<file path="config.mk">
export PLATFORM = ihp-sg13g2
export DESIGN_NAME = secded_corrector
export DESIGN_NICKNAME = d
export VERILOG_FILES = /design/src/rtl/secded_corrector.sv
export SDC_FILE = /design/constraint.sdc
export NUM_CORES = 1
export LEC_CHECK = 0
export BUFFER_PORTS_ARGS = -buffer_cell sg13g2_buf_4
export CORE_ASPECT_RATIO = 1.25
export CORE_MARGIN = 30
export CORE_UTILIZATION = 60
export CTS_BUF_LIST = sg13g2_buf_8
export DETAILED_ROUTE_END_ITERATION = 6
export GPL_TIMING_DRIVEN = 0
export PLACE_DENSITY = 0.88
export SYNTH_ARGS = -nofsm -noshare
export SYNTH_HDL_FRONTEND = slang
export SYNTH_SLANG_ARGS = --single-unit
</file>
<file path="constraint.sdc">
create_clock -name clk -period 1.8 [get_ports clk]
set_input_delay 0.27 -clock clk [delete_from_list [all_inputs] [get_ports clk]]
set_output_delay 0.27 -clock clk [all_outputs]
set_load 0.005 [all_outputs]
</file>
<file path="src/rtl/secded_corrector.sv">
// SEC-DED (12,8)+P corrector: registered syndrome stage, then registered decode/correct
// stage, with valid/ready flow control and saturating single/double error counters.
module secded_corrector #(
  parameter int CNT_W = 8
) (
  input  logic             clk,
  input  logic             rst_n,
  input  logic             in_valid,
  output logic             in_ready,
  input  logic [7:0]       in_data,
  input  logic [4:0]       in_check,
  output logic             out_valid,
  input  logic             out_ready,
  output logic [7:0]       out_data,
  output logic             out_single,
  output logic             out_double,
  output logic [3:0]       out_syndrome,
  input  logic             clr_cnt,
  output logic [CNT_W-1:0] single_cnt,
  output logic [CNT_W-1:0] double_cnt
);

  logic             vld_p1_q, vld_p1_d;
  logic [7:0]       data_p1_q, data_p1_d;
  logic [3:0]       syn_p1_q, syn_p1_d;
  logic             pe_p1_q, pe_p1_d;

  logic             vld_p2_q, vld_p2_d;
  logic [7:0]       data_p2_q, data_p2_d;
  logic             single_p2_q, single_p2_d;
  logic             double_p2_q, double_p2_d;
  logic [3:0]       syn_p2_q, syn_p2_d;

  logic [CNT_W-1:0] single_cnt_q, single_cnt_d;
  logic [CNT_W-1:0] double_cnt_q, double_cnt_d;

  logic             s2_load;
  logic             out_fire;

  function automatic logic [3:0] calc_syndrome(input logic [7:0] d, input logic [3:0] c);
    logic [3:0] p;
    p[0] = d[0] ^ d[1] ^ d[3] ^ d[4] ^ d[6];
    p[1] = d[0] ^ d[2] ^ d[3] ^ d[5] ^ d[6];
    p[2] = d[1] ^ d[2] ^ d[3] ^ d[7];
    p[3] = d[4] ^ d[5] ^ d[6] ^ d[7];
    return p ^ c;
  endfunction

  // Maps a Hamming position to the data bit it holds; parity positions map to no bit.
  function automatic logic [7:0] flip_mask(input logic [3:0] s);
    logic [7:0] m;
    case (s)
      4'd3:    m = 8'h01;
      4'd5:    m = 8'h02;
      4'd6:    m = 8'h04;
      4'd7:    m = 8'h08;
      4'd9:    m = 8'h10;
      4'd10:   m = 8'h20;
      4'd11:   m = 8'h40;
      4'd12:   m = 8'h80;
      default: m = 8'h00;
    endcase
    return m;
  endfunction

  function automatic logic [CNT_W-1:0] sat_inc(input logic [CNT_W-1:0] cnt);
    return (&cnt) ? cnt : cnt + CNT_W'(1);
  endfunction

  assign s2_load  = !vld_p2_q || out_ready;
  assign in_ready = !vld_p1_q || s2_load;
  assign out_fire = vld_p2_q && out_ready;

  // Stage 1: syndrome and overall parity
  always_comb begin
    vld_p1_d  = vld_p1_q;
    data_p1_d = data_p1_q;
    syn_p1_d  = syn_p1_q;
    pe_p1_d   = pe_p1_q;
    if (in_ready) begin
      vld_p1_d = in_valid;
      if (in_valid) begin
        data_p1_d = in_data;
        syn_p1_d  = calc_syndrome(in_data, in_check[3:0]);
        pe_p1_d   = ^{in_data, in_check};
      end
    end
  end

  // Stage 2: decode and correct
  always_comb begin
    vld_p2_d    = vld_p2_q;
    data_p2_d   = data_p2_q;
    single_p2_d = single_p2_q;
    double_p2_d = double_p2_q;
    syn_p2_d    = syn_p2_q;
    if (s2_load) begin
      vld_p2_d = vld_p1_q;
      if (vld_p1_q) begin
        data_p2_d   = data_p1_q;
        single_p2_d = 1'b0;
        double_p2_d = 1'b0;
        syn_p2_d    = syn_p1_q;
        if (pe_p1_q) begin
          if (syn_p1_q > 4'd12) begin
            double_p2_d = 1'b1;
          end else begin
            single_p2_d = 1'b1;
            data_p2_d   = data_p1_q ^ flip_mask(syn_p1_q);
          end
        end else if (syn_p1_q != 4'd0) begin
          double_p2_d = 1'b1;
        end
      end
    end
  end

  // Counters: clear beats a same-cycle increment
  always_comb begin
    single_cnt_d = single_cnt_q;
    double_cnt_d = double_cnt_q;
    if (clr_cnt) begin
      single_cnt_d = '0;
      double_cnt_d = '0;
    end else if (out_fire) begin
      if (single_p2_q) single_cnt_d = sat_inc(single_cnt_q);
      if (double_p2_q) double_cnt_d = sat_inc(double_cnt_q);
    end
  end

  always_ff @(posedge clk or negedge rst_n) begin
    if (!rst_n) begin
      vld_p1_q     <= 1'b0;
      data_p1_q    <= '0;
      syn_p1_q     <= '0;
      pe_p1_q      <= 1'b0;
      vld_p2_q     <= 1'b0;
      data_p2_q    <= '0;
      single_p2_q  <= 1'b0;
      double_p2_q  <= 1'b0;
      syn_p2_q     <= '0;
      single_cnt_q <= '0;
      double_cnt_q <= '0;
    end else begin
      vld_p1_q     <= vld_p1_d;
      data_p1_q    <= data_p1_d;
      syn_p1_q     <= syn_p1_d;
      pe_p1_q      <= pe_p1_d;
      vld_p2_q     <= vld_p2_d;
      data_p2_q    <= data_p2_d;
      single_p2_q  <= single_p2_d;
      double_p2_q  <= double_p2_d;
      syn_p2_q     <= syn_p2_d;
      single_cnt_q <= single_cnt_d;
      double_cnt_q <= double_cnt_d;
    end
  end

  assign out_valid    = vld_p2_q;
  assign out_data     = data_p2_q;
  assign out_single   = single_p2_q;
  assign out_double   = double_p2_q;
  assign out_syndrome = syn_p2_q;
  assign single_cnt   = single_cnt_q;
  assign double_cnt   = double_cnt_q;

endmodule

</file>
==> Yosys cells after proc, flatten, opt, wreduce, memory -nomap -nowiden <==
Memories as Yosys holds them, arrays and structs flattened.
Cells that the tools add are included.
Widths: inputs -> output; s select.
{ "totals": {"n_memories": 1, "rom_bits": 128, "output_inout_bits": 32, "ff_bits": 45} }
{ "op_classes": {"eq_ne": 2, "bitwise_logic": 16, "n_reduce_logical": 16, "n_lt_le_gt_ge": 1, "n_addsub": 2, "muxes": 19} }
{ "mem_list": {"columns": ["name", "depth", "word_bits", "read_ports", "rd_ports_with_merged_regs", "wr", "line", "rtl"], "rows": [
  ["(name not given)", 16, 8, 1, 0, 0, "52", "case (s)"]
]} }
{ "ops": {"columns": ["op", "count"], "rows": [
  ["$mux 8", 14],
  ["$add 8x1->8 const B", 2],
  ["$reduce_and 8->1", 2],
  ["$xor 1x1->1", 14],
  ["$reduce_xor 13->1", 1],
  ["$xor 8x8->8", 1],
  ["$reduce_and 3->1", 2],
  ["$reduce_bool 2->1", 3],
  ["$mux 1", 5],
  ["$gt 4x4->1 const B", 1],
  ["$ne 2x2->1 const B", 2],
  ["$reduce_and 2->1", 2],
  ["$reduce_bool 4->1", 1],
  ["$xor 4x4->4", 1],
  ["$logic_not 1->1", 2],
  ["$logic_or 1x1->1", 2],
  ["$logic_and 1x1->1", 1]
]} }

==> Longest topological paths before layout <==
Gate-level depths: netlist (run 1).
{ "depth": {"ltp_word": 8, "mapped_depth": 6, "ltp_nobuf": 6} }

==> Least setup slack after synthesis (run 1) <==
No wires, ideal clock.
{ "synth_timing": {"kind": "input to register", "from": "in out_ready", "to": "reg double_cnt_q[6], in the netlist double_cnt[6]", "setup_time_ns": 0.116, "slack_ns": 0.655, "arrival_time_ns": 1.028, "cell_stages": 6, "path_buffers": 0, "cell_sequence": "and4_1 > and2_2 > nor2b_2 > nand3_1 > mux2_1 > and2_1"} }
{ "synth_via": {"elab_chain_len": 3} }
{ "synth_rtl": {"columns": ["element", "line", "rtl"], "rows": [
  ["start, declared", "13", "input logic out_ready,"],
  ["$logic_and 1x1->1", "72", "assign out_fire = vld_p2_q && out_ready;"],
  ["$reduce_bool 2->1 (no line)", null, null],
  ["$reduce_and 3->1 (no line)", null, null],
  ["end signal, assigned", "155", "double_cnt_q <= double_cnt_d;"],
  ["end, declared", "35", "logic [CNT_W-1:0] double_cnt_q, double_cnt_d;"]
]} }
No other way between the ends.
A chain may end at the register's enable or synchronous reset.

==> Worst setup path in the final report (run 1) <==
{ "layout_timing": {"from": "reg vld_p2_q, in the netlist out_valid", "to": "reg syn_p1_q[2]"} }
{ "layout_via": {"elab_chain_len": 4} }
{ "layout_rtl": {"columns": ["element", "line", "rtl"], "rows": [
  ["start, declared", "28", "logic vld_p2_q, vld_p2_d;"],
  ["start signal, assigned", "149", "vld_p2_q <= vld_p2_d;"],
  ["$logic_not 1->1", "70", "assign s2_load = !vld_p2_q || out_ready;"],
  ["$logic_or 1x1->1", "70", null],
  ["$logic_or 1x1->1", "71", "assign in_ready = !vld_p1_q || s2_load;"],
  ["$reduce_and 2->1 (no line)", null, null],
  ["end signal, assigned", "147", "syn_p1_q <= syn_p1_d;"],
  ["end, declared", "25", "logic [3:0] syn_p1_q, syn_p1_d;"]
]} }
No other way between the ends.

==> impl_metrics.py, run 1 <==
metrics = {
    "outcome": {
        "run_status": "complete, no violations",
    },
    "sta": {
        "fin_skew_ns": 0.00198,
        "fin_tns_setup_ns": 0,
        "rsz0062_at_grt": "false",
        "finalCritPeriodShare": 0.784,
        "report.final.slew_viol_count": 0,
        "finalSetupViolCount": 0,
        "worstMarginPinSlew_ns": 0.238,
        "fmax_mhz": 709,
        "drv_fanout": 0,
        "max_slew_margin": 0.905,
        "hold_violations": 0,
        "min_period_ns": 1.41,
    },
    "floorplanning": {
        "die_w_um": 133,
        "core.rowCount": 24,
        "io_pins": 50,
        "taps": 0,
        "initial_core_util": 0.607,
        "die_y_um": 151,
        "design.core.area_sq_um": 6580,
        "die_area_sq_um": 20100,
    },
    "yosys": {
        "synth_nets": 237,
        "ys_types": 23,
        "synth_most_common_cell": "dfrbpq_1",
        "synthTopCellsByCount": "dfrbpq_1 (45), nand2_1 (28), o21ai_1 (25), xnor2_1 (25), nor2_1 (20)",
        "syn_area_sq_um": 3990,
        "yosys_warnings": 1,
        "synth.ff_latch_count": 45,
        "synth_flop_cell": "dfrbpq_1",
        "synth.area.top_cells": "dfrbpq_1 (55%), xnor2_1 (9.1%), o21ai_1 (5.7%)",
        "avgSynthCellArea_sq_um": 18.2,
        "yosysTopAreaCellShare": 0.553,
        "ys_seq_area_frac": 0.553,
        "synth_cells": 219,
        "yosysTopAreaCell": "dfrbpq_1",
    },
    "placed_design": {
        "gpl.final_weighted_congestion": 0.533,
        "placedCellCount": 281,
        "hpwlAfterDp_mm": 6.23,
        "io_buffers": 49,
    },
    "power": {
        "sw_frac_of_total": 0.192,
        "p_int_uw": 2190,
        "pwr-share-seq": 0.615,
        "power.density_nw_per_um2": 539,
        "p_clk_frac": 0.226,
        "peakVddDrop_mv": 10.1,
        "comb_power_share": 0.158,
        "power_switching_uw": 520,
        "leakage_uw": 0.134,
    },
    "worst_setup_path": {
        "cp-start-kind": "register",
        "endpoint_kind": "register",
        "crit_required_ns": 1.84,
        "cp.arrival_ns": 1.45,
        "path_max_fanout": 8,
        "critical_path_class": "register to register",
    },
    "final_layout": {
        "fin_nets": 310,
        "area.growth.synth_to_final_pct": 25.9,
        "final_cells": 293,
        "diodes": 0,
        "drive_above_1_share": 0.208,
    },
    "global_route": {
        "grt.total_usage": 0.0539,
        "antenna_found_initial": 0,
        "grt_max_degree": 9,
        "overflow": 0,
        "grt_pass1_wl_mm": 11.6,
        "first_global_vias": 1722,
    },
    "clocking": {
        "ctsHoldBuffers": 0,
        "clock_sinks": 45,
        "cts_tree": "built",
        "cts.path.max_buffers": 2,
        "cts_buffers": 9,
        "clk_latency_ns": 0.17,
        "cts-resized-gates": 0,
        "clkTransAtPathRegs_ns": 0.03,
        "cts_root_buf": "buf_8",
        "cts_setup_buffers": 0,
        "htree_levels": 3,
    },
    "detailed_routing": {
        "drcViolationCount": 0,
        "vias_per_cell": 6.01,
        "drt_iter0_drc": 110,
        "vias": 1760,
        "dr.pass1.iters": 4,
        "routed_wl_mm": 7.62,
        "ant_nets": 0,
        "avgRoutedWirePerCell_um": 26.0,
    },
    "flow_run": {
        "cap_viol_max_count": 0,
    },
    "worst_hold_path": {
        "hold_path_class": "input pin to register",
    },
}
sequential cells by signal, indices dropped and copies added, names as in the netlist:
name          count
data_p1_q         8
double_cnt        8
out_data          8
out_double        1
out_single        1
out_syndrome      4
out_valid         1
pe_p1_q           1
single_cnt        8
syn_p1_q          4
vld_p1_q          1
final cells by class:
cell class / instances / area (sq um)
Inverter: 6 / 32.7
Clock inverter: 3 / 16.3
Buffer: 5 / 38.1
Timing Repair Buffer: 62 / 806
Sequential cell: 45 / 2200
Clock buffer: 9 / 212
Fill cell: 280 / 1550
Multi-Input combinational cell: 163 / 1710
cells in the final DEF (no fill, tap or decap), drive strengths merged:
master / instances
a21oi: 8
mux2: 12
and2: 2
nor3: 7
nand2: 28
nand3: 10
and3: 1
nor4: 1
xnor2: 25
nor2b: 3
and4: 3
inv: 9
buf: 76
xor2: 6
nand4: 4
nand2b: 5
o21ai: 25
nor2: 20
dfrbpq: 45
nand3b: 3
power groups by stage:
stage / registers [uW] / logic [uW] / clock network [uW]
5_1_grt: 1680 / 474 / 657
3_3_place_gp: 1670 / 415 / 0
2_1_floorplan: 1650 / 209 / 0
3_5_place_dp: 1680 / 435 / 0
4_1_cts: 1670 / 438 / 623
6_report: 1670 / 429 / 612
cells by family (layout without fill, tap and decap cells):
family          count (synthesis)  in the layout  synth area share
simple gates                   87             87             0.187
flops                          45             45             0.553
compound gates                 33             33            0.0750
xor+xnor                       31             31             0.113
mux                            12             12            0.0546
buf+inv                        11             85            0.0177
per-layer routing:
metal	wire length, um	global-route usage
Metal5	0	0
Metal4	208	0.000711
Metal3	3160	0.0795
Metal2	4250	0.144
final timing paths:
| check | start | to | slack (ns) | cells past startpoint |
|---|---|---|---|---|
| min reg2reg | out_data[6] | out_data[6] | 0.29 | 2 |
| max | out_valid | syn_p1_q[2] | 0.39 | 8 |
| min | clr_cnt | double_cnt[5] | 0.24 | 2 |
| min in group asynchronous | rst_n | double_cnt[5] | 0.42 | 2 |
| max in group asynchronous | rst_n | out_valid | 1.03 | 3 |
| max reg2reg | out_valid | syn_p1_q[2] | 0.39 | 8 |
worst max-delay path, stage by stage, from the launching register on:
cell and delay [ns]:
dfrbpq_1 0.25, nand3b_1 0.19, nand2_1 0.07, buf_1 0.11
buf_1 0.21, buf_2 0.14, buf_1 0.16, nand2_1 0.11
o21ai_1 0.05
per-stage QoR:
step                      total power (uW)  utilization  setup slack (ns)  area (sq um)  hold WS [ns]
after detailed placement              2110        0.729             0.317          4800         0.278
final                                 2710        0.764             0.389          5020         0.244
after floorplan                       1860            -             0.655          3990         0.270
after global routing                  2810        0.764             0.276          5020         0.230
after global placement                2090        0.715             0.509          4700         0.275
after CTS                             2730        0.764             0.392          5020         0.236
(Power assumes the default switching activity.)
==> inputs of run 2 (changes only) <==
--- a/config.mk
+++ b/config.mk
@@ -8,11 +8,11 @@
 export BUFFER_PORTS_ARGS = -buffer_cell sg13g2_buf_4
 export CORE_ASPECT_RATIO = 1.25
 export CORE_MARGIN = 30
-export CORE_UTILIZATION = 60
+export CORE_UTILIZATION = 56
 export CTS_BUF_LIST = sg13g2_buf_8
 export DETAILED_ROUTE_END_ITERATION = 6
 export GPL_TIMING_DRIVEN = 0
-export PLACE_DENSITY = 0.88
+export PLACE_DENSITY = 0.83
 export SYNTH_ARGS = -nofsm -noshare
 export SYNTH_HDL_FRONTEND = slang
 export SYNTH_SLANG_ARGS = --single-unit
==> constraint.sdc (replaced) <==
create_clock -name clk -period 1.4 [get_ports clk]
set_input_delay 0.21 -clock clk [delete_from_list [all_inputs] [get_ports clk]]
set_output_delay 0.21 -clock clk [all_outputs]
set_load 0.005 [all_outputs]
==> impl_metrics.py, run 2 (synthesized netlist as in run 1, its figures left out) <==
metrics = {
    "worst_setup_path": {
        "worst-r2r-cell-count": 8,
        "reg2reg_slack_ns": 0.15,
        "cp.arrival_ns": 1.29,
        "crit_required_ns": 1.44,
        "critical_path_class": "register to register",
        "endpoint_kind": "register",
        "cp-start-kind": "register",
        "path_max_fanout": 8,
    },
    "power": {
        "power.density_nw_per_um2": 693,
        "total_power_uw": 3480,
        "leakage_uw": 0.146,
        "peakVddDrop_mv": 4.99,
    },
    "final_layout": {
        "final_cells": 293,
        "utilization": 0.740,
        "mostFrequentLayoutCells": "buf_4 (49), dfrbpq_1 (45), nand2_1 (28)",
        "drive_above_1_share": 0.215,
        "final_common_cell": "buf_4",
        "area.growth.synth_to_final_pct": 26.0,
        "fin_nets": 310,
        "diodes": 0,
        "nFillCells": 304,
    },
    "clocking": {
        "ctsHoldBuffers": 0,
        "cts_root_buf": "buf_8",
        "clkTransAtPathRegs_ns": 0.03,
        "htree_levels": 3,
        "clock_sinks": 45,
        "cts_buffers": 9,
        "cts.path.max_buffers": 2,
        "clk_latency_ns": 0.17,
        "cts_tree": "built",
    },
    "placed_design": {
        "placedCellCount": 280,
        "gpl.final_weighted_congestion": 0.503,
        "hpwlAfterDp_mm": 6.20,
        "io_buffers": 49,
    },
    "floorplanning": {
        "taps": 0,
        "die_w_um": 135,
        "io_pins": 50,
        "die_y_um": 154,
        "initial_core_util": 0.587,
        "core.rowCount": 24,
        "die_area_sq_um": 20900,
        "design.core.area_sq_um": 6790,
    },
    "sta": {
        "finalSetupViolCount": 0,
        "min_period_ns": 1.25,
        "hold_violations": 0,
        "rsz0062_at_grt": "false",
        "fin_tns_setup_ns": 0,
        "max_slew_margin": 0.906,
        "fin_skew_ns": 0.00158,
        "worstMarginPinSlew_ns": 0.236,
        "drv_fanout": 0,
        "report.final.slew_viol_count": 0,
        "finalCritPeriodShare": 0.896,
        "whs_ns": 0.186,
        "fmax_mhz": 797,
    },
    "worst_hold_path": {
        "hold_path_class": "input pin to register",
        "hold-path-cell-count": 2,
    },
    "detailed_routing": {
        "drcViolationCount": 0,
        "vias": 1702,
        "ant_nets": 0,
        "drt-metal2-wl_mm": 4.41,
        "dr.pass1.iters": 4,
        "vias_per_cell": 5.81,
        "drt_iter0_drc": 142,
        "avgRoutedWirePerCell_um": 26.1,
        "routed_wl_mm": 7.66,
        "wl_metal3_mm": 3.13,
        "metal4WireLength_um": 117,
    },
    "global_route": {
        "grt_pass1_wl_mm": 11.3,
        "overflow": 0,
        "grt_max_degree": 9,
        "grt.total_usage": 0.0501,
        "antenna_found_initial": 0,
        "first_global_vias": 1702,
    },
    "flow_run": {
        "cap_viol_max_count": 0,
    },
    "outcome": {
        "run_status": "complete, no violations",
    },
}
## run 2: cell types whose count changed in the layout (fill, tap and decap cells not counted)
cell,before,now
buf_1,17,15
buf_2,1,3
## run 2: path summary, 6_finish.rpt
kind,start,to
setup / recovery,out_valid,syn_p1_q[0]
hold / removal,clr_cnt,double_cnt[5]
setup reg to reg,out_valid,syn_p1_q[0]
hold reg to reg,out_data[3],out_data[3]
max in group asynchronous,rst_n,double_cnt[7]
min in group asynchronous,rst_n,single_cnt[7]
## run 2: cell type report
type	instances	area, sq um	share of cell area
clock inverter	3	16.3	0.00325
timing repair buffer	62	809	0.161
buffer	5	38.1	0.00758
sequential	45	2200	0.438
multi-input combinational	163	1710	0.341
clock buffer	9	212	0.0422
inverter	6	32.7	0.00650
## run 2: where the power goes
part           internal (uW)  switching [uW]
clock                    478             308
combinational            316             241
sequential              2020             123
total                   2810             672
## run 2: worst max-delay path, stage by stage (launching register included)
cell      delay, ns
dfrbpq_1       0.23
nand3b_1       0.18
nand2_1        0.08
buf_1          0.11
buf_2          0.16
buf_2          0.12
buf_2          0.12
nand2_1        0.07
o21ai_1        0.05
## run 2: routing by layer
metal	track usage	part of all wire
Metal5	0	0
Metal4	0.00173	0.015
Metal3	0.0736	0.41
Metal2	0.131	0.58
## run 2: repair_timing
item	CTS	global route
setup endpoints to repair	0	4
setup buffers	0	1
gates resized for setup	0	2
## run 2: per-stage QoR
| stage | area, sq um | setup WS (ns) |
|---|---|---|
| global placement | 4700 | 0.166 |
| finish | 5030 | 0.146 |
| global route | 5030 | 0.0197 |
| floorplan | 3990 | 0.284 |
| detailed placement | 4790 | -0.00575 |
| CTS | 5020 | 0.0248 |
